This run uses the IHP SG13G2 PDK with a modified .lib file. The gates' delay, capacitance and power values were changed, so the results differ from those of the original IHP SG13G2. The other PDK files (.lef, .gds, wire RC) are unchanged.

<file path="src/rtl/counter_sched.sv">
// counter_sched: round-robin scheduler sharing one loadable up-counter
// among N_REQ requesters. The winner's start value is loaded into the
// counter, which then counts up to all-ones, and the owner gets a one-cycle
// done pulse. Dropping the owner's req while loading or counting aborts the
// interval without a done pulse.
//
// Ports:
//   clk        rising-edge clock
//   reset      asynchronous active-high reset
//   req        per-requester request level, held until done or abort
//   req_start  start value of requester i in bits [i*WIDTH +: WIDTH]
//   grant      one-hot owner of the counter, zero when idle
//   done       one-cycle completion pulse to the owner
//   busy       high whenever the FSM is not idle
//   count      current counter value
module counter_sched #(
  parameter int N_REQ = 2,
  parameter int WIDTH = 4
) (
  input  logic                   clk,
  input  logic                   reset,
  input  logic [N_REQ-1:0]       req,
  input  logic [N_REQ*WIDTH-1:0] req_start,
  output logic [N_REQ-1:0]       grant,
  output logic [N_REQ-1:0]       done,
  output logic                   busy,
  output logic [WIDTH-1:0]       count
);

  localparam int PW = (N_REQ > 1) ? $clog2(N_REQ) : 1;

  typedef enum logic [1:0] {IDLE, LOAD, RUN, DONE} state_t;

  state_t          state, state_d;
  logic [PW-1:0]   rr_ptr, owner, owner_nxt, sel_idx;
  logic            sel_found;
  logic [WIDTH-1:0] start_q;
  logic            owner_req;
  logic            cnt_max;

  assign owner_req = req[owner];
  assign cnt_max   = (count == '1);
  // Pointer advances past the owner on both completion and abort.
  assign owner_nxt = (owner == PW'(N_REQ-1)) ? '0 : owner + 1'b1;

  // First set req bit searching upward from rr_ptr, wrapping at N_REQ.
  always_comb begin
    int idx;
    sel_found = 1'b0;
    sel_idx   = '0;
    idx       = 0;
    for (int i = 0; i < N_REQ; i++) begin
      idx = (int'(rr_ptr) + i) % N_REQ;
      if (!sel_found && req[PW'(idx)]) begin
        sel_found = 1'b1;
        sel_idx   = PW'(idx);
      end
    end
  end

  always_ff @(posedge clk or posedge reset) begin
    if (reset) state <= IDLE;
    else       state <= state_d;
  end

  always_comb begin
    state_d = state;
    case (state)
      IDLE: if (sel_found) state_d = LOAD;
      LOAD: state_d = owner_req ? RUN : IDLE;
      RUN: begin
        if (!owner_req)   state_d = IDLE;
        else if (cnt_max) state_d = DONE;
      end
      DONE:    state_d = IDLE;
      default: state_d = IDLE;
    endcase
  end

  always_ff @(posedge clk or posedge reset) begin
    if (reset) begin
      grant   <= '0;
      owner   <= '0;
      rr_ptr  <= '0;
      start_q <= '0;
      count   <= '0;
    end else begin
      case (state)
        IDLE: begin
          if (sel_found) begin
            grant   <= N_REQ'(1) << sel_idx;
            owner   <= sel_idx;
            // Start value is sampled only here; later changes are ignored.
            start_q <= req_start[int'(sel_idx)*WIDTH +: WIDTH];
          end
        end
        LOAD: begin
          if (!owner_req) begin
            grant  <= '0;
            rr_ptr <= owner_nxt;
          end else begin
            count <= start_q;
          end
        end
        RUN: begin
          if (!owner_req) begin
            grant  <= '0;
            rr_ptr <= owner_nxt;
          end else if (!cnt_max) begin
            count <= count + 1'b1;   // saturates: never wraps past all-ones
          end
        end
        DONE: begin
          grant  <= '0;
          rr_ptr <= owner_nxt;
        end
        default: grant <= '0;
      endcase
    end
  end

  // Moore decode: done only in DONE, steered to the registered owner.
  assign done = (state == DONE) ? grant : '0;
  assign busy = (state != IDLE);

endmodule

</file>
<file path="config.mk">
export PLATFORM = ihp-sg13g2
export DESIGN_NAME = counter_sched
export DESIGN_NICKNAME = d
export VERILOG_FILES = /design/src/rtl/counter_sched.sv
export SDC_FILE = /design/constraint.sdc
export NUM_CORES = 1
export LEC_CHECK = 0
export BUFFER_PORTS_ARGS = -buffer_cell sg13g2_buf_4
export CAP_MARGIN = 20
export CORE_AREA = 35 35 98 101
export DETAILED_ROUTE_END_ITERATION = 10
export DIE_AREA = 0 0 133 136
export LIB_FILES = /design/modified/sg13g2_stdcell_typ_1p20V_25C.lib
export PLACE_DENSITY_LB_ADDON = 0.25
export SLEW_MARGIN = 10
export SYNTH_ARGS = -nofsm -noshare
export SYNTH_HDL_FRONTEND = slang
export SYNTH_SLANG_ARGS = --single-unit
</file>
<file path="constraint.sdc">
create_clock -name clk -period 2.4 [get_ports clk]
set_clock_uncertainty 0.15 [all_clocks]
set_input_delay 0.48 -clock clk [delete_from_list [all_inputs] [get_ports clk]]
set_output_delay 0.48 -clock clk [all_outputs]
set_load 0.01 [all_outputs]
</file>
<file path="ihp-sg13g2_excerpts/config.mk">
# Excerpt of ihp-sg13g2/config.mk
# The design's config.mk overrides what is set with ?=.
export DONT_USE_CELLS += \
sg13g2_lgcp_1 \
sg13g2_sighold \
sg13g2_slgcp_1 \
sg13g2_dfrbp_2
export IO_PLACER_V ?= Metal2
export IO_PLACER_H ?= Metal3
export CORE_MARGIN ?= 17.5
export PLACE_DENSITY ?= 0.65
export MIN_ROUTING_LAYER    ?= Metal2
export MAX_ROUTING_LAYER    ?= Metal5
</file>
<file path="ihp-sg13g2_excerpts/tech.lef">
# Excerpt of ihp-sg13g2/lef/sg13g2_tech.lef
LAYER Metal1
  TYPE ROUTING ;
  DIRECTION HORIZONTAL ;
  PITCH 0.42 ;
  WIDTH 0.16 ;
END Metal1
LAYER Metal2
  TYPE ROUTING ;
  DIRECTION VERTICAL ;
  PITCH 0.48 ;
  WIDTH 0.20 ;
END Metal2
LAYER Metal3
  TYPE ROUTING ;
  DIRECTION HORIZONTAL ;
  PITCH 0.42 ;
  WIDTH 0.20 ;
END Metal3
LAYER Metal4
  TYPE ROUTING ;
  DIRECTION VERTICAL ;
  PITCH 0.48 ;
  WIDTH 0.20 ;
END Metal4
LAYER Metal5
  TYPE ROUTING ;
  DIRECTION HORIZONTAL ;
  PITCH 0.42 ;
  WIDTH 0.20 ;
END Metal5
# Excerpt of ihp-sg13g2/lef/sg13g2_stdcell.lef
SITE CoreSite
  CLASS CORE ;
  SIZE 0.48 BY 3.78 ;
END CoreSite
</file>
<file path="ihp-sg13g2_excerpts/setRC.tcl">
# Excerpt of ihp-sg13g2/setRC.tcl
# Resistance in kohm and capacitance in pF, per um of wire. Final timing uses extracted values instead.
set_layer_rc -layer Metal2 -resistance 2.53519E-03 -capacitance 1.69121E-04
set_layer_rc -layer Metal3 -resistance 1.54329E-03 -capacitance 1.82832E-04
set_layer_rc -layer Metal4 -resistance 6.31424E-04 -capacitance 1.66454E-04
set_layer_rc -layer Metal5 -resistance 6.84051E-04 -capacitance 8.57431E-05
set_wire_rc -signal -resistance 2.07259E-03 -capacitance 1.73072E-04
set_wire_rc -clock -resistance 2.48603E-03 -capacitance 1.44812E-04
</file>
<file path="ihp-sg13g2_excerpts/modified/cells.lib">
/* modified .lib (not the original values) */
/* Excerpt of the modified library that the flow read. Cells: for some kinds of gate, the type with
   the most instances after synthesis of run 1. It also covers part of the worst setup path after
   synthesis of run 1. Some of that path's arcs have their delay table, with only the index points
   near the path's slews and loads. Of an arc's conditions, only those that set its delay on the
   path are kept. The other tables are samples, cut to their first index points. Everything else is
   left out. */
/* /design/modified/sg13g2_stdcell_typ_1p20V_25C.lib (modified) */
library (sg13g2_stdcell_typ_1p20V_25C) {
  delay_model : table_lookup;
  capacitive_load_unit (1,pf);
  leakage_power_unit : "1pW";
  time_unit : "1ns";
  voltage_unit : "1V";
  nom_voltage : 1.2;
  power_lut_template (POWER_7x7ds1) {
    variable_1 : input_transition_time;
    variable_2 : total_output_net_capacitance;
  }
  lu_table_template (TIMING_DELAY_7x7ds1) {
    variable_1 : input_net_transition;
    variable_2 : total_output_net_capacitance;
  }
  power_lut_template (passive_POWER_7x1ds1) {
    variable_1 : input_transition_time;
  }
  cell (sg13g2_a21oi_1) {
    area : 9.072;
    cell_leakage_power : 61.8176;
    pin (Y) {
      direction : "output";
      function : "!((A1*A2)+B1)";
      internal_power () {
        related_pin : "B1";
        rise_power (POWER_7x7ds1) {
          index_1 ("0.0186, 0.0966, 0.174");
          index_2 ("0.001, 0.0234");
          values ( \
            "0.00310874, 0.003729", \
            "0.00302634, 0.00338401", \
            "0.00323981, 0.0032779" \
          );
        }
      }
    }
    pin (A1) {
      direction : "input";
      capacitance : 0.00301392;
      rise_capacitance : 0.00298592;
      fall_capacitance : 0.00304192;
    }
    pin (A2) {
      direction : "input";
      capacitance : 0.00304949;
      rise_capacitance : 0.00309582;
      fall_capacitance : 0.00300316;
    }
    pin (B1) {
      direction : "input";
      capacitance : 0.00287829;
      rise_capacitance : 0.0029488;
      fall_capacitance : 0.00280779;
    }
  }
  cell (sg13g2_a22oi_1) {
    area : 10.8486;
    pin (Y) {
      direction : "output";
      function : "!((A1*A2)+(B1*B2))";
      timing () {
        related_pin : "A1";
        timing_sense : negative_unate;
        timing_type : combinational;
        when : "(A2 * B1)";
        cell_rise (TIMING_DELAY_7x7ds1) {
          index_1 ("0.0186, 0.0966");
          index_2 ("0.001, 0.0234");
          values ( \
            "0.0405565, 0.139162", \
            "0.061521, 0.164142" \
          );
        }
      }
      timing () {
        related_pin : "B1";
        timing_sense : negative_unate;
        timing_type : combinational;
        when : "(A1 * !A2)";
        cell_rise (TIMING_DELAY_7x7ds1) {
          index_1 ("0.0186, 0.0966");
          index_2 ("0.001, 0.0234");
          values ( \
            "0.0427591, 0.141964", \
            "0.0656952, 0.16892" \
          );
        }
      }
    }
    pin (A1) {
      direction : "input";
      capacitance : 0.00310361;
      rise_capacitance : 0.00308057;
      fall_capacitance : 0.00312665;
    }
    pin (A2) {
      direction : "input";
      capacitance : 0.00309569;
      rise_capacitance : 0.00314706;
      fall_capacitance : 0.00304433;
    }
    pin (B1) {
      direction : "input";
      capacitance : 0.00303787;
      rise_capacitance : 0.00317505;
      fall_capacitance : 0.0029007;
    }
    pin (B2) {
      direction : "input";
      capacitance : 0.00301539;
      rise_capacitance : 0.00307879;
      fall_capacitance : 0.002952;
    }
  }
  cell (sg13g2_and2_1) {
    area : 9.072;
    cell_leakage_power : 70.1811;
    pin (X) {
      direction : "output";
      function : "(A*B)";
      timing () {
        related_pin : "A";
        timing_sense : positive_unate;
        timing_type : combinational;
        cell_rise (TIMING_DELAY_7x7ds1) {
          index_1 ("0.0186, 0.0966, 0.174");
          index_2 ("0.001, 0.0234, 0.039");
          values ( \
            "0.053701, 0.109416, 0.144816", \
            "0.0797746, 0.136278, 0.171616", \
            "0.0968849, 0.154058, 0.189579" \
          );
        }
      }
    }
    pin (A) {
      direction : "input";
      capacitance : 0.00322905;
      rise_capacitance : 0.00323135;
      fall_capacitance : 0.00322674;
    }
    pin (B) {
      direction : "input";
      capacitance : 0.00322087;
      rise_capacitance : 0.00328866;
      fall_capacitance : 0.00315308;
    }
  }
  cell (sg13g2_buf_4) {
    area : 14.5152;
    cell_leakage_power : 188.918;
    pin (X) {
      direction : "output";
      function : "A";
      timing () {
        related_pin : "A";
        timing_sense : positive_unate;
        timing_type : combinational;
        cell_rise (TIMING_DELAY_7x7ds1) {
          index_1 ("0.0186, 0.0966");
          index_2 ("0.001, 0.0936");
          values ( \
            "0.0609419, 0.125966", \
            "0.0968033, 0.162844" \
          );
        }
      }
    }
    pin (A) {
      direction : "input";
      capacitance : 0.00544216;
      rise_capacitance : 0.00567302;
      fall_capacitance : 0.00521131;
    }
  }
  cell (sg13g2_dfrbpq_1) {
    area : 48.9888;
    cell_leakage_power : 255.258;
    pin (Q) {
      direction : "output";
      function : "IQ";
      timing () {
        related_pin : "CLK";
        timing_sense : non_unate;
        timing_type : rising_edge;
        cell_rise (TIMING_DELAY_7x7ds1) {
          index_1 ("0.0186, 0.0966, 0.174");
          index_2 ("0.001, 0.0234, 0.039");
          values ( \
            "0.135991, 0.192754, 0.230439", \
            "0.168678, 0.225941, 0.263727", \
            "0.19101, 0.248168, 0.285944" \
          );
        }
      }
    }
    pin (CLK) {
      direction : "input";
      capacitance : 0.00393295;
      rise_capacitance : 0.00421648;
      fall_capacitance : 0.00360216;
      internal_power () {
        rise_power (passive_POWER_7x1ds1) {
          index_1 ("0.0186, 0.0966");
          values ( \
            "0.0148027, 0.0142851" \
          );
        }
      }
    }
    pin (D) {
      direction : "input";
      capacitance : 0.00201586;
      rise_capacitance : 0.00200153;
      fall_capacitance : 0.0020302;
    }
    pin (RESET_B) {
      direction : "input";
      capacitance : 0.00722306;
      rise_capacitance : 0.00723716;
      fall_capacitance : 0.0072113;
    }
    ff (IQ,IQN) {
      clear : "RESET_B'";
      clocked_on : "CLK";
      next_state : "D";
    }
  }
  cell (sg13g2_inv_1) {
    area : 5.4432;
    cell_leakage_power : 43.4722;
    pin (Y) {
      direction : "output";
      function : "!(A)";
      timing () {
        related_pin : "A";
        timing_sense : negative_unate;
        timing_type : combinational;
        cell_rise (TIMING_DELAY_7x7ds1) {
          index_1 ("0.0186, 0.0966, 0.174");
          index_2 ("0.001, 0.0234, 0.039");
          values ( \
            "0.0185082, 0.0764072, 0.115323", \
            "0.0358501, 0.114641, 0.155108", \
            "0.0445134, 0.144927, 0.190113" \
          );
        }
      }
    }
    pin (A) {
      direction : "input";
      capacitance : 0.0043872;
      rise_capacitance : 0.00446638;
      fall_capacitance : 0.00430804;
    }
  }
  cell (sg13g2_nand2_1) {
    area : 7.2576;
    cell_leakage_power : 48.7474;
    pin (Y) {
      direction : "output";
      function : "!(A*B)";
    }
    pin (A) {
      direction : "input";
      capacitance : 0.00412688;
      rise_capacitance : 0.00418653;
      fall_capacitance : 0.00406723;
    }
    pin (B) {
      direction : "input";
      capacitance : 0.00425871;
      rise_capacitance : 0.00442732;
      fall_capacitance : 0.00409009;
    }
  }
  cell (sg13g2_nand2b_1) {
    area : 9.072;
    pin (Y) {
      direction : "output";
      function : "!(!A_N*B)";
      timing () {
        related_pin : "B";
        timing_sense : negative_unate;
        timing_type : combinational;
        cell_fall (TIMING_DELAY_7x7ds1) {
          index_1 ("0.0186, 0.0966, 0.174");
          index_2 ("0.001, 0.0234");
          values ( \
            "0.0227132, 0.0795036", \
            "0.0367015, 0.10078", \
            "0.0452555, 0.119299" \
          );
        }
      }
    }
    pin (A_N) {
      direction : "input";
      capacitance : 0.00320632;
      rise_capacitance : 0.0032491;
      fall_capacitance : 0.00316353;
    }
    pin (B) {
      direction : "input";
      capacitance : 0.00432628;
      rise_capacitance : 0.00449551;
      fall_capacitance : 0.00415707;
    }
  }
  cell (sg13g2_nor2_1) {
    area : 7.2576;
    cell_leakage_power : 48.9249;
    pin (Y) {
      direction : "output";
      function : "!(A+B)";
      timing () {
        related_pin : "A";
        timing_sense : negative_unate;
        timing_type : combinational;
        cell_rise (TIMING_DELAY_7x7ds1) {
          index_1 ("0.0186, 0.0966");
          index_2 ("0.001, 0.0234, 0.039");
          values ( \
            "0.0385921, 0.159084, 0.24168", \
            "0.0603618, 0.187717, 0.270591" \
          );
        }
      }
    }
    pin (A) {
      direction : "input";
      capacitance : 0.00310149;
      rise_capacitance : 0.00307242;
      fall_capacitance : 0.00313056;
    }
    pin (B) {
      direction : "input";
      capacitance : 0.00297744;
      rise_capacitance : 0.00305263;
      fall_capacitance : 0.00290225;
    }
  }
  cell (sg13g2_o21ai_1) {
    area : 9.072;
    cell_leakage_power : 101.312;
    pin (Y) {
      direction : "output";
      function : "!((A1+A2)*B1)";
      timing () {
        related_pin : "B1";
        timing_sense : negative_unate;
        timing_type : combinational;
        when : "(!A1 * A2)";
        cell_fall (TIMING_DELAY_7x7ds1) {
          index_1 ("0.0186, 0.0966, 0.174");
          index_2 ("0.001, 0.0234");
          values ( \
            "0.0183195, 0.0752526", \
            "0.0307912, 0.098943", \
            "0.0374139, 0.119195" \
          );
        }
      }
      internal_power () {
        related_pin : "B1";
        rise_power (POWER_7x7ds1) {
          index_1 ("0.0186, 0.0966");
          index_2 ("0.001, 0.0234, 0.039");
          values ( \
            "0.0022785, 0.00296946, 0.0029592", \
            "0.00207216, 0.00265191, 0.00270434" \
          );
        }
      }
    }
    pin (A1) {
      direction : "input";
      capacitance : 0.00357384;
      rise_capacitance : 0.00367203;
      fall_capacitance : 0.00347566;
    }
    pin (A2) {
      direction : "input";
      capacitance : 0.00354104;
      rise_capacitance : 0.00373919;
      fall_capacitance : 0.00334288;
    }
    pin (B1) {
      direction : "input";
      capacitance : 0.00340221;
      rise_capacitance : 0.0034976;
      fall_capacitance : 0.00330682;
    }
  }
  cell (sg13g2_or3_1) {
    area : 12.7008;
    cell_leakage_power : 103.635;
    pin (X) {
      direction : "output";
      function : "(A+B+C)";
      timing () {
        related_pin : "A";
        timing_sense : positive_unate;
        timing_type : combinational;
        cell_rise (TIMING_DELAY_7x7ds1) {
          index_1 ("0.0186, 0.0966, 0.174");
          index_2 ("0.001, 0.0234, 0.039");
          values ( \
            "0.0419617, 0.0859281, 0.11434", \
            "0.0685373, 0.11276, 0.141146", \
            "0.0866053, 0.131538, 0.159899" \
          );
        }
      }
    }
    pin (A) {
      direction : "input";
      capacitance : 0.002698;
      rise_capacitance : 0.002709;
      fall_capacitance : 0.00268701;
    }
    pin (B) {
      direction : "input";
      capacitance : 0.00262874;
      rise_capacitance : 0.00266696;
      fall_capacitance : 0.00259052;
    }
    pin (C) {
      direction : "input";
      capacitance : 0.0024992;
      rise_capacitance : 0.00259937;
      fall_capacitance : 0.00239905;
    }
  }
}
</file>
# results with the modified .lib
Cells and area after synthesis of run 1, for the excerpt's cell types
{ "synth_cells_by_type": {"columns": ["lib_cell", "n", "total_area_um2"], "rows": [
  ["dfrbpq_1", 14, 685.8],
  ["o21ai_1", 14, 127.0],
  ["nand2_1", 9, 65.3],
  ["a21oi_1", 8, 72.6],
  ["inv_1", 6, 32.7],
  ["and2_1", 4, 36.3],
  ["nand2b_1", 4, 36.3],
  ["a22oi_1", 3, 32.5],
  ["buf_4", 2, 29.0],
  ["nor2_1", 2, 14.5],
  ["or3_1", 1, 12.7],
  ["other types (10)", 18, 217.7],
  ["total", 85, 1362.5]
]} }

Worst setup path after synthesis of run 1, arc by arc
No wires, ideal clock.
{ "synth_launch": {"path_type": "in2reg", "port_arrival_ns": 0.4800} }
{ "synth_arcs": {"columns": ["lib_cell", "arc", "edge_in_out", "input_transition_ns", "output_load_pF", "arc_delay_ns", "out_arrival_ns"], "rows": [
  ["nand2b_1", "B->Y", "rise->fall", 0.0000, 0.0058, 0.0313, 0.5113],
  ["a22oi_1", "A1->Y", "fall->rise", 0.0298, 0.0087, 0.0775, 0.5888],
  ["buf_4", "A->X", "rise->rise", 0.0854, 0.0383, 0.1182, 0.7070],
  ["o21ai_1", "B1->Y", "rise->fall", 0.0486, 0.0029, 0.0283, 0.7353],
  ["a22oi_1", "B1->Y", "fall->rise", 0.0305, 0.0020, 0.0507, 0.7860]
]} }
{ "synth_capture": {"arrival_time_ns": 0.7860, "required_ns": 2.1425, "slack_ns": 1.3565} }

# results with the modified .lib
==> key figures, run 1 <==
Worst setup path
  • Termination of the worst setup path: busy
  • Number of cells on the worst reg-to-reg path: 6
  • WP data arrival: 0.69 ns
  • Endpoint type of the worst setup path: primary output
  • Worst Setup Start Kind: flop
  • Classification of the worst setup path: reg -> out
  • Cell with the largest stage delay on the worst path: sg13g2_dfrbpq_1
  • Max stage delay on crit path: 0.20 ns
  • Reg-to-Reg End: count[2]
  • R2r setup slk: 1.30 ns
  • Crit path required time: 1.77 ns
  • Worst reg2reg path startpoint: state[1]
  • CP Cell Sequence: buf_1, or2_2, buf_4
  • Startpoint of the most critical setup path: state[1]
  • Crit path max fanout: 8

Power
  • Leak pwr: 114 nW
  • Internal portion of total power: 0.818 mW
  • Part of the power in registers: 61.9%
  • Clk pwr share: 7.2%
  • Areal power density over the cells: 676 nW/um^2
  • Switch Pwr: 0.306 mW
  • IR Drop Worst-Case VDD: 2760 uV
  • Combinational share of power: 30.9%
  • Fraction of power spent switching nets: 27.2%

Floorplanning
  • Number of placement rows: 16
  • Die height: 136 microns
  • Die outline area: 18100 sq um
  • Inserted tap cell count: 0
  • Count of boundary I/O pins: 21
  • Core Footprint: 3800 sq um
  • Width of the chip: 133 microns
  • Initial cell density of the core: 35.8%

Finish
  • Area occupied by registers: 686 sq um
  • Share of cells above drive strength 1: 25.5%
  • Most common library cell in the layout ignoring fill and taps: sg13g2_buf_4
  • Leading cell types in the layout, fill and taps excluded: sg13g2_buf_4 (20), sg13g2_o21ai_1 (14), sg13g2_dfrbpq_1 (14)
  • Number of inserted filler cells in the final layout: 241
  • Area overhead of the layout relative to synthesis: 22.1%
  • Final cell area excluding filler cells: 1660 sq um
  • Diodes inserted: 0
  • Number of nets in the layout: 124
  • Area used by multi-input combinational logic: 591 sq um
  • Post-route core utilization: 43.8%

Clock network
  • Post-CTS Setup Repair Bufs: 0
  • H-tree depth: 1
  • Maximum root-to-sink buffer count: 2
  • Post-CTS Hold Fix Bufs: 0
  • Number of instances resized during post-cts repair: 0
  • Num CTS Buffers: 3
  • Clock-pin transition on the worst setup and hold timing paths: 0.08 ns
  • TritonCTS clock tree: built
  • Clock latency at the later pin of the worst-skew pair: 0.16 ns
  • Root buf cell: sg13g2_buf_2
  • Clk sink count: 14

Placement
  • Number of buffers inserted by port buffering: 20
  • Final estimated routing congestion in global placement: 0.492
  • Total half-perimeter wirelength after legalization and detailed placement: 2470 microns
  • Worst setup slack before clock tree synthesis: 1.13 ns
  • Area of placed instances: 1640 sq um

Global routing
  • Global-route wire length before repair: 4480 microns
  • Antenna violations before repair: 0
  • Congestion Overflow GR: 0
  • Combined global-route utilization of all metal layers: 2.26%
  • Pin count of the biggest net entering global routing: 9
  • Via count of the first global-routing pass: 707

Timing
  • Final setup viols: 0
  • Relative slew margins: 90.2%
  • Hold Fails Final Rpt: 0
  • Final setup margin: 1.08 ns
  • Highest Clock Rate: 760 MHz
  • Worst hold margin: 0.0906 ns
  • Transition time of the tightest slew-check pin: 0.245 ns
  • Max-slew violation total from the final report: 0
  • Setup TNS: 0 ns
  • Setup repair after global routing missed its margin: false
  • Tcrit/Tclk final: 54.9%
  • Final critical delay including setup and external delays: 1.32 ns
  • Max-fanout violation count: 0

Routing
  • Final routed wirelength across all metal layers: 2900 microns
  • Number of DRC markers after the initial detailed-route iteration: 30
  • Drt drc: 0
  • Detailed-routing iteration count for the pre-antenna-repair pass: 4
  • Antenna-violating nets left: 0
  • Vias/cell: 5.92
  • Post-detailed-route wirelength per cell: 26.4 microns
  • Via count of the routed design: 651

Yosys
  • Summed instance area of the synthesized netlist: 1360 sq um
  • Gate count after technology mapping: 85
  • Share of the synthesized area in the top cell type: 50.3%
  • Mean instance size in the synthesized netlist: 16.0 sq um
  • Warning count from the yosys run: 1
  • Synthesized netlist net count: 97
  • Number of flip-flops and latches in the synthesized netlist: 14
  • Cell type with the largest total area after synthesis: sg13g2_dfrbpq_1
  • Ranking of synthesized cells by area: sg13g2_dfrbpq_1 (50%), sg13g2_o21ai_1 (9.3%), sg13g2_a21oi_1 (5.3%)
  • Distinct cells, synth: 21
  • Fraction of the yosys area taken by sequential cells: 50.3%

Hold path
  • HP Class: reg -> reg

Outcome
  • Status: completed

Run
  • Max-cap viol count: 0
==> stage by stage <==
| step | cells | power, mW |
|---|---|---|
| finish | 110 | 1.12 |
| global route | 110 | 1.18 |
| CTS | 110 | 1.13 |
| detailed placement | 107 | 1.06 |
| global placement | 107 | 1.06 |
| floorplan | 85 | 0.929 |
==> layout make-up <==
| class | count | area share (%) |
|---|---|---|
| Sequential cell | 14 | 41.2 |
| Inverter | 6 | 1.96 |
| Clock buffer | 3 | 1.64 |
| Timing Repair Buffer | 25 | 19.6 |
| Multi-Input combinational cell | 62 | 35.6 |
==> power groups by stage <==
stage	registers (mW)	logic (mW)	clock network, mW
finish	0.696	0.347	0.0809
global route	0.708	0.383	0.0888
global placement	0.705	0.351	0
CTS	0.699	0.352	0.0825
floorplan	0.696	0.233	0
detailed placement	0.708	0.351	0
==> how the worst min path moves through the flow <==
stage / from / to / slack [ns] / depth (start not counted)
floorplan: start_q[3] / start_q[3] / 0.06 / 2
CTS: start_q[1] / start_q[1] / 0.09 / 2
finish: start_q[0] / start_q[0] / 0.09 / 2
global placement: start_q[0] / start_q[0] / 0.07 / 2
global route: start_q[3] / start_q[3] / 0.11 / 2
detailed placement: start_q[0] / start_q[0] / 0.07 / 2
==> kinds of logic after synthesis <==
group / synth area share (%)
AND/OR/NAND/NOR: 22.4
flip-flops: 50.3
AO/OA/AOI/OAI: 21.0
buffers and inverters: 6.26
==> per-layer routing <==
metal | global-route usage, % | up-vias | wire length [microns]
Metal3 | 4.22 | 9 | 1390
Metal4 | 0 | 0 | 16
Metal1 | - | 355 | -
Metal2 | 4.87 | 287 | 1490
Metal5 | 0 | - | 0
==> sequential cells by signal (all words and copies together), names as in the netlist <==
name and cells:
count 4, state 2, start_q 4, owner 1, grant 2, rr_ptr 1
==> cells in the mapped netlist <==
| library cell | n |
|---|---|
| sg13g2_nand4_1 | 2 |
| sg13g2_or3_1 | 1 |
| sg13g2_or2_1 | 1 |
| sg13g2_a22oi_1 | 3 |
| sg13g2_dfrbpq_1 | 14 |
| sg13g2_inv_1 | 6 |
| sg13g2_or2_2 | 1 |
| sg13g2_a21o_1 | 2 |
| sg13g2_o21ai_1 | 14 |
| sg13g2_nor2b_2 | 1 |
| sg13g2_buf_8 | 1 |
| sg13g2_nor2_1 | 2 |
| sg13g2_nand2b_2 | 1 |
| sg13g2_and2_1 | 4 |
| sg13g2_and3_1 | 2 |
| sg13g2_nand2b_1 | 4 |
| sg13g2_a21oi_2 | 2 |
| sg13g2_buf_4 | 2 |
| sg13g2_nand2_1 | 9 |
| sg13g2_nand3_1 | 5 |
| sg13g2_a21oi_1 | 8 |
==> critical path: cells and delay by family, from the launching register on <==
kind                   cells  cell delay (ns)
buffers and inverters      2             0.24
flip-flops                 1             0.20
AND/OR/NAND/NOR            1             0.09
Note: power is estimated with default switching activity, not from simulation.
==> run 2: changes to the inputs <==
==> constraint.sdc (replaced) <==
create_clock -name clk -period 1.3 [get_ports clk]
set_clock_uncertainty 0.15 [all_clocks]
set_input_delay 0.26 -clock clk [delete_from_list [all_inputs] [get_ports clk]]
set_output_delay 0.26 -clock clk [all_outputs]
set_load 0.01 [all_outputs]
# results with the modified .lib
==> key figures, run 2 (synthesis results as in run 1) <==
Outcome
  • Status: completed

Clock network
  • Root buf cell: sg13g2_buf_2
  • Post-CTS Setup Repair Bufs: 0 (unchanged)
  • Clock latency at the later pin of the worst-skew pair: 0.16 ns (about the same)
  • Post-CTS Hold Fix Bufs: 0 (unchanged)
  • Number of instances resized during post-cts repair: 0 (unchanged)
  • Clock-pin transition on the worst setup and hold timing paths: 0.08 ns (about the same)
  • H-tree depth: 1 (unchanged)
  • Maximum root-to-sink buffer count: 2 (unchanged)
  • Clk sink count: 14 (unchanged)
  • TritonCTS clock tree: built
  • Num CTS Buffers: 3 (unchanged)

Placement
  • Area of placed instances: 1650 sq um (+1.1%)
  • Final estimated routing congestion in global placement: 0.485 (-1.5%)
  • Total half-perimeter wirelength after legalization and detailed placement: 2430 microns (-1.6%)
  • Number of buffers inserted by port buffering: 20 (unchanged)
  • Placed Cells incl. Taps: 107 (unchanged)

Finish
  • Count of non-filler cells in the finished layout: 110 (unchanged)
  • Most common library cell in the layout ignoring fill and taps: sg13g2_buf_4
  • Largest registers in the final layout: count: 4 flops, start_q: 4 flops
  • Share of cells above drive strength 1: 27.3% (+1.8 points)
  • Number of nets in the layout: 124 (unchanged)
  • Leading cell types in the layout, fill and taps excluded: sg13g2_buf_4 (20), sg13g2_o21ai_1 (14), sg13g2_dfrbpq_1 (14)
  • Area overhead of the layout relative to synthesis: 23.4%
  • Final cell area excluding filler cells: 1680 sq um (+1.1%)
  • Diodes inserted: 0 (unchanged)

Power
  • Fraction of power spent switching nets: 27.3% (+0.13 points)
  • Switch Pwr: 0.570 mW (+86%)
  • Leak pwr: 113 nW (-0.55%)
  • Areal power density over the cells: 1240 nW/um^2 (+84%)
  • Clk pwr share: 7.4% (+0.2 points)
  • Total Power: 2.09 mW (+86%)
  • Part of the power in registers: 61.8% (about the same)
  • Internal portion of total power: 1.52 mW (+85%)
  • Combinational share of power: 30.8% (about the same)
  • IR Drop Worst-Case VDD: 8200 uV (+200%)

Floorplanning
  • Initial cell density of the core: 35.8% (unchanged)
  • Die height: 136 microns (unchanged)
  • Number of placement rows: 16 (unchanged)
  • Count of boundary I/O pins: 21 (unchanged)
  • Inserted tap cell count: 0 (unchanged)
  • Core Footprint: 3800 sq um (unchanged)
  • Width of the chip: 133 microns (unchanged)
  • Die outline area: 18100 sq um (unchanged)

Global routing
  • Combined global-route utilization of all metal layers: 2.27% (+0.017 points)
  • Pin count of the biggest net entering global routing: 9 (unchanged)
  • Congestion Overflow GR: 0 (unchanged)
  • Global-route wire length before repair: 4410 microns (-1.6%)
  • Via count of the first global-routing pass: 690 (-2.4%)
  • Antenna violations before repair: 0 (unchanged)

Routing
  • Via count of the routed design: 671 (+3.1%)
  • Antenna-violating nets left: 0 (unchanged)
  • Post-detailed-route wirelength per cell: 26.4 microns (+0.24%)
  • Detailed-routing iteration count for the pre-antenna-repair pass: 4 (unchanged)
  • Number of DRC markers after the initial detailed-route iteration: 40 (+33%)
  • Vias/cell: 6.10 (+3.1%)
  • Drt drc: 0 (unchanged)
  • Final routed wirelength across all metal layers: 2910 microns (+0.24%)

Run
  • Max-cap viol count: 0 (unchanged)

Timing
  • Final setup viols: 0 (unchanged)
  • Transition time of the tightest slew-check pin: 0.251 ns (+0.00528 ns)
  • Hold Fails Final Rpt: 0 (unchanged)
  • Highest Clock Rate: 899 MHz
  • Final critical delay including setup and external delays: 1.11 ns
  • Max-slew violation total from the final report: 0 (unchanged)
  • Relative slew margins: 90.0% (-0.21 points)
  • Max-fanout violation count: 0 (unchanged)
  • Setup repair after global routing missed its margin: false
  • Tcrit/Tclk final: 85.5%
  • Worst hold margin: 0.0914 ns (+0.000717 ns)
  • Setup TNS: 0 ns (unchanged)

Worst setup path
  • Worst Setup Start Kind: flop
  • WP data arrival: 0.70 ns (about the same)
  • Classification of the worst setup path: reg -> out
  • Crit path required time: 0.89 ns (-0.88 ns)
  • Crit path max fanout: 7 (-1)
  • Number of cells on the worst reg-to-reg path: 6 (unchanged)
  • Endpoint type of the worst setup path: primary output

Hold path
  • Depth of the worst hold-timing path: 2 (unchanged)
  • HP Class: reg -> reg
run 2: final cells by class:
type,count,area (sq um)
inverters,6,32.7
multi-input cells,62,591
repair buffers,25,345
clock buffers,3,27.2
flip-flops and latches,14,686
fillers,236,2120
run 2: per-layer routing:
metal | wire length (microns) | up-vias | track usage (%)
Metal1 | - | 356 | -
Metal2 | 1410 | 298 | 5.07
Metal3 | 1440 | 17 | 4.12
Metal4 | 65 | 0 | 0
Metal5 | 0 | - | 0
run 2: power groups by stage:
stage / logic [mW] / registers [mW] / clock network (mW)
5_1_grt: 0.711 / 1.31 / 0.175
3_5_place_dp: 0.649 / 1.31 / 0
3_3_place_gp: 0.642 / 1.30 / 0
6_report: 0.643 / 1.29 / 0.154
2_1_floorplan: 0.430 / 1.29 / 0
4_1_cts: 0.652 / 1.29 / 0.162
run 2: final timing paths:
check	startpoint	to	slack, ns
setup / recovery	state[1]	busy	0.19
min in group asynchronous	reset	start_q[2]	0.32
hold / removal	start_q[0]	start_q[0]	0.09
max in group asynchronous	reset	owner	0.57
hold reg to reg	start_q[0]	start_q[0]	0.09
setup reg to reg	state[1]	start_q[0]	0.28
run 2: per-stage QoR:
stage | setup WS, ns | utilization, %
5_1_grt | 0.117 | 44.2
3_3_place_gp | 0.319 | 43.5
4_1_cts | 0.168 | 44.2
2_1_floorplan | 0.428 | -
6_report | 0.188 | 44.2
3_5_place_dp | 0.291 | 43.5
run 2: critical path, stage by stage, from the launching register on:
cell	delay [ns]
sg13g2_dfrbpq_1	0.23
sg13g2_buf_1	0.15
sg13g2_or2_2	0.09
sg13g2_buf_4	0.08
==> run 3: changes to the inputs <==
--- a/config.mk
+++ b/config.mk
@@ -10,9 +10,10 @@
 export CORE_AREA = 35 35 98 101
 export DETAILED_ROUTE_END_ITERATION = 10
 export DIE_AREA = 0 0 133 136
+export GPL_TIMING_DRIVEN = 0
 export LIB_FILES = /design/modified/sg13g2_stdcell_typ_1p20V_25C.lib
 export PLACE_DENSITY_LB_ADDON = 0.25
-export SLEW_MARGIN = 10
+export SKIP_CTS_REPAIR_TIMING = 1
 export SYNTH_ARGS = -nofsm -noshare
 export SYNTH_HDL_FRONTEND = slang
 export SYNTH_SLANG_ARGS = --single-unit
# results with the modified .lib
==> key figures, run 3 (synthesis results as in run 1) <==
Clock network
  • Clock latency at the later pin of the worst-skew pair: 0.16 ns (about the same)
  • Maximum root-to-sink buffer count: 2 (unchanged)
  • TritonCTS clock tree: built
  • Clk sink count: 14 (unchanged)
  • Root buf cell: sg13g2_buf_2
  • Num CTS Buffers: 3 (unchanged)
  • H-tree depth: 1 (unchanged)
  • Clock-pin transition on the worst setup and hold timing paths: 0.08 ns (about the same)

Worst setup path
  • Crit path required time: 0.89 ns (about the same)
  • Crit path max fanout: 8 (+1)
  • Classification of the worst setup path: reg -> out
  • Cell with the largest stage delay on the worst path: sg13g2_dfrbpq_1
  • Number of cells on the worst reg-to-reg path: 8 (+2)
  • Top cell family by delay on the critical path: buffers and inverters
  • Reg-to-Reg End: count[3]
  • Worst reg2reg path startpoint: state[1]
  • Termination of the worst setup path: busy
  • Max stage delay on crit path: 0.22 ns (about the same)
  • Endpoint type of the worst setup path: primary output
  • Startpoint of the most critical setup path: state[1]
  • Worst Setup Start Kind: flop
  • Count of cell instances traversed by the critical path: 4 (+1)
  • WP data arrival: 0.75 ns (+0.05 ns)
  • CP Cell Sequence: buf_8, buf_1, or2_2, buf_4
  • Buffers & Inverters on Critical Path: 3 (+1)
  • R2r setup slk: 0.14 ns (-0.14 ns)

Routing
  • Via count of the routed design: 659 (-1.8%)
  • Drt drc: 0 (unchanged)
  • Detailed-routing iteration count for the pre-antenna-repair pass: 4 (unchanged)
  • Routed length on Metal2: 1430 microns (+1.4%)
  • Post-detailed-route wirelength per cell: 25.0 microns (-5.3%)
  • Antenna-violating nets left: 0 (unchanged)
  • Final routed wirelength across all metal layers: 2860 microns (-1.9%)
  • Metal3 routed WL: 1380 microns (-3.8%)
  • Vias/cell: 5.78 (-5.2%)
  • Number of DRC markers after the initial detailed-route iteration: 20 (-50%)
  • Routed wl Metal4: 46 microns (-29%)

Global routing
  • Combined global-route utilization of all metal layers: 2.32% (+0.050 points)
  • Pin count of the biggest net entering global routing: 9 (unchanged)
  • Antenna violations before repair: 0 (unchanged)
  • Via count of the first global-routing pass: 718 (+4.1%)
  • Global-route wire length before repair: 4590 microns (+4.1%)
  • Congestion Overflow GR: 0 (unchanged)

Floorplanning
  • Inserted tap cell count: 0 (unchanged)
  • Width of the chip: 133 microns (unchanged)
  • Count of boundary I/O pins: 21 (unchanged)
  • Initial cell density of the core: 35.8% (unchanged)
  • Core Footprint: 3800 sq um (unchanged)
  • Die outline area: 18100 sq um (unchanged)
  • Die height: 136 microns (unchanged)
  • Number of placement rows: 16 (unchanged)

Finish
  • Number of nets in the layout: 128 (+3.2%)
  • Share of cells above drive strength 1: 27.2% (-0.080 points)
  • Number of inserted filler cells in the final layout: 231 (-2.1%)
  • Leading cell types in the layout, fill and taps excluded: sg13g2_buf_4 (22), sg13g2_o21ai_1 (14), sg13g2_dfrbpq_1 (14)
  • Largest registers in the final layout: count: 4 flops, start_q: 4 flops
  • Most common library cell in the layout ignoring fill and taps: sg13g2_buf_4
  • Count of non-filler cells in the finished layout: 114 (+3.6%)
  • Diodes inserted: 0 (unchanged)
  • Area overhead of the layout relative to synthesis: 26.5%

Placement
  • Placed Cells incl. Taps: 111 (+3.7%)
  • Number of buffers inserted by port buffering: 20 (unchanged)
  • Final estimated routing congestion in global placement: 0.486 (+0.35%)
  • Total half-perimeter wirelength after legalization and detailed placement: 2440 microns (+0.24%)

Power
  • Areal power density over the cells: 1230 nW/um^2 (-0.75%)
  • IR Drop Worst-Case VDD: 9080 uV (+11%)
  • Leak pwr: 111 nW (-1.9%)

Timing
  • Final critical delay including setup and external delays: 1.16 ns (+0.0524 ns)
  • Tcrit/Tclk final: 89.6% (+4.0 points)
  • Hold Fails Final Rpt: 0 (unchanged)
  • Setup repair after global routing missed its margin: false
  • Worst hold margin: 0.0910 ns (-0.000348 ns)
  • Max-fanout violation count: 0 (unchanged)
  • Relative slew margins: 89.7% (-0.31 points)
  • Setup TNS: 0 ns (unchanged)
  • Highest Clock Rate: 859 MHz (-4.5%)
  • Max-slew violation total from the final report: 0 (unchanged)
  • Final setup viols: 0 (unchanged)
  • Transition time of the tightest slew-check pin: 0.258 ns (+0.00772 ns)

Outcome
  • Status: completed

Run
  • Max-cap viol count: 0 (unchanged)

Hold path
  • Hold Path Origin: start_q[2]
  • HP Class: reg -> reg
[run 3: tightest hold or removal path, stage by stage, from the launching register on]
cell	delay (ns)
sg13g2_dfrbpq_1	0.18
sg13g2_nand2_1	0.02
sg13g2_o21ai_1	0.02
[run 3: metal layers]
metal   part of all wire, %  GRT usage [%]  up-vias
Metal4                  1.6              0        0
Metal3                   48           4.08        6
Metal5                    0              0        -
Metal2                   50           5.35      284
Metal1                    -              -      369
[run 3: worst min-delay path by stage]
stage,slack [ns],depth (start not counted),to
floorplan,0.06,2,start_q[3]
global placement,0.07,2,start_q[0]
detailed placement,0.07,2,start_q[2]
CTS,0.09,3,state[0]
global route,0.09,3,state[0]
finish,0.09,2,start_q[2]
[run 3: power breakdown]
group	switching, mW	internal, mW	total (mW)
sequential	0.144	1.13	1.28
combinational	0.319	0.372	0.690
clock	0.104	0.0505	0.154
[run 3: stage by stage]
step	worst slack [ns]	utilization, %	instance area, sq um	total power [mW]
2_1_floorplan	0.428	-	1360	1.71
3_3_place_gp	0.280	43.5	1650	1.97
3_5_place_dp	0.158	44.6	1700	2.00
4_1_cts	0.124	45.3	1720	2.14
5_1_grt	0.0639	45.3	1720	2.24
6_report	0.136	45.3	1720	2.12
[run 3: cell type report]
cell class	count	area, sq um	share of cell area, %
Timing Repair Buffer	26	334	19.4
Multi-Input combinational cell	62	591	34.3
Sequential cell	14	686	39.8
Clock buffer	3	27.2	1.58
Buffer	3	52.6	3.05
Inverter	6	32.7	1.89
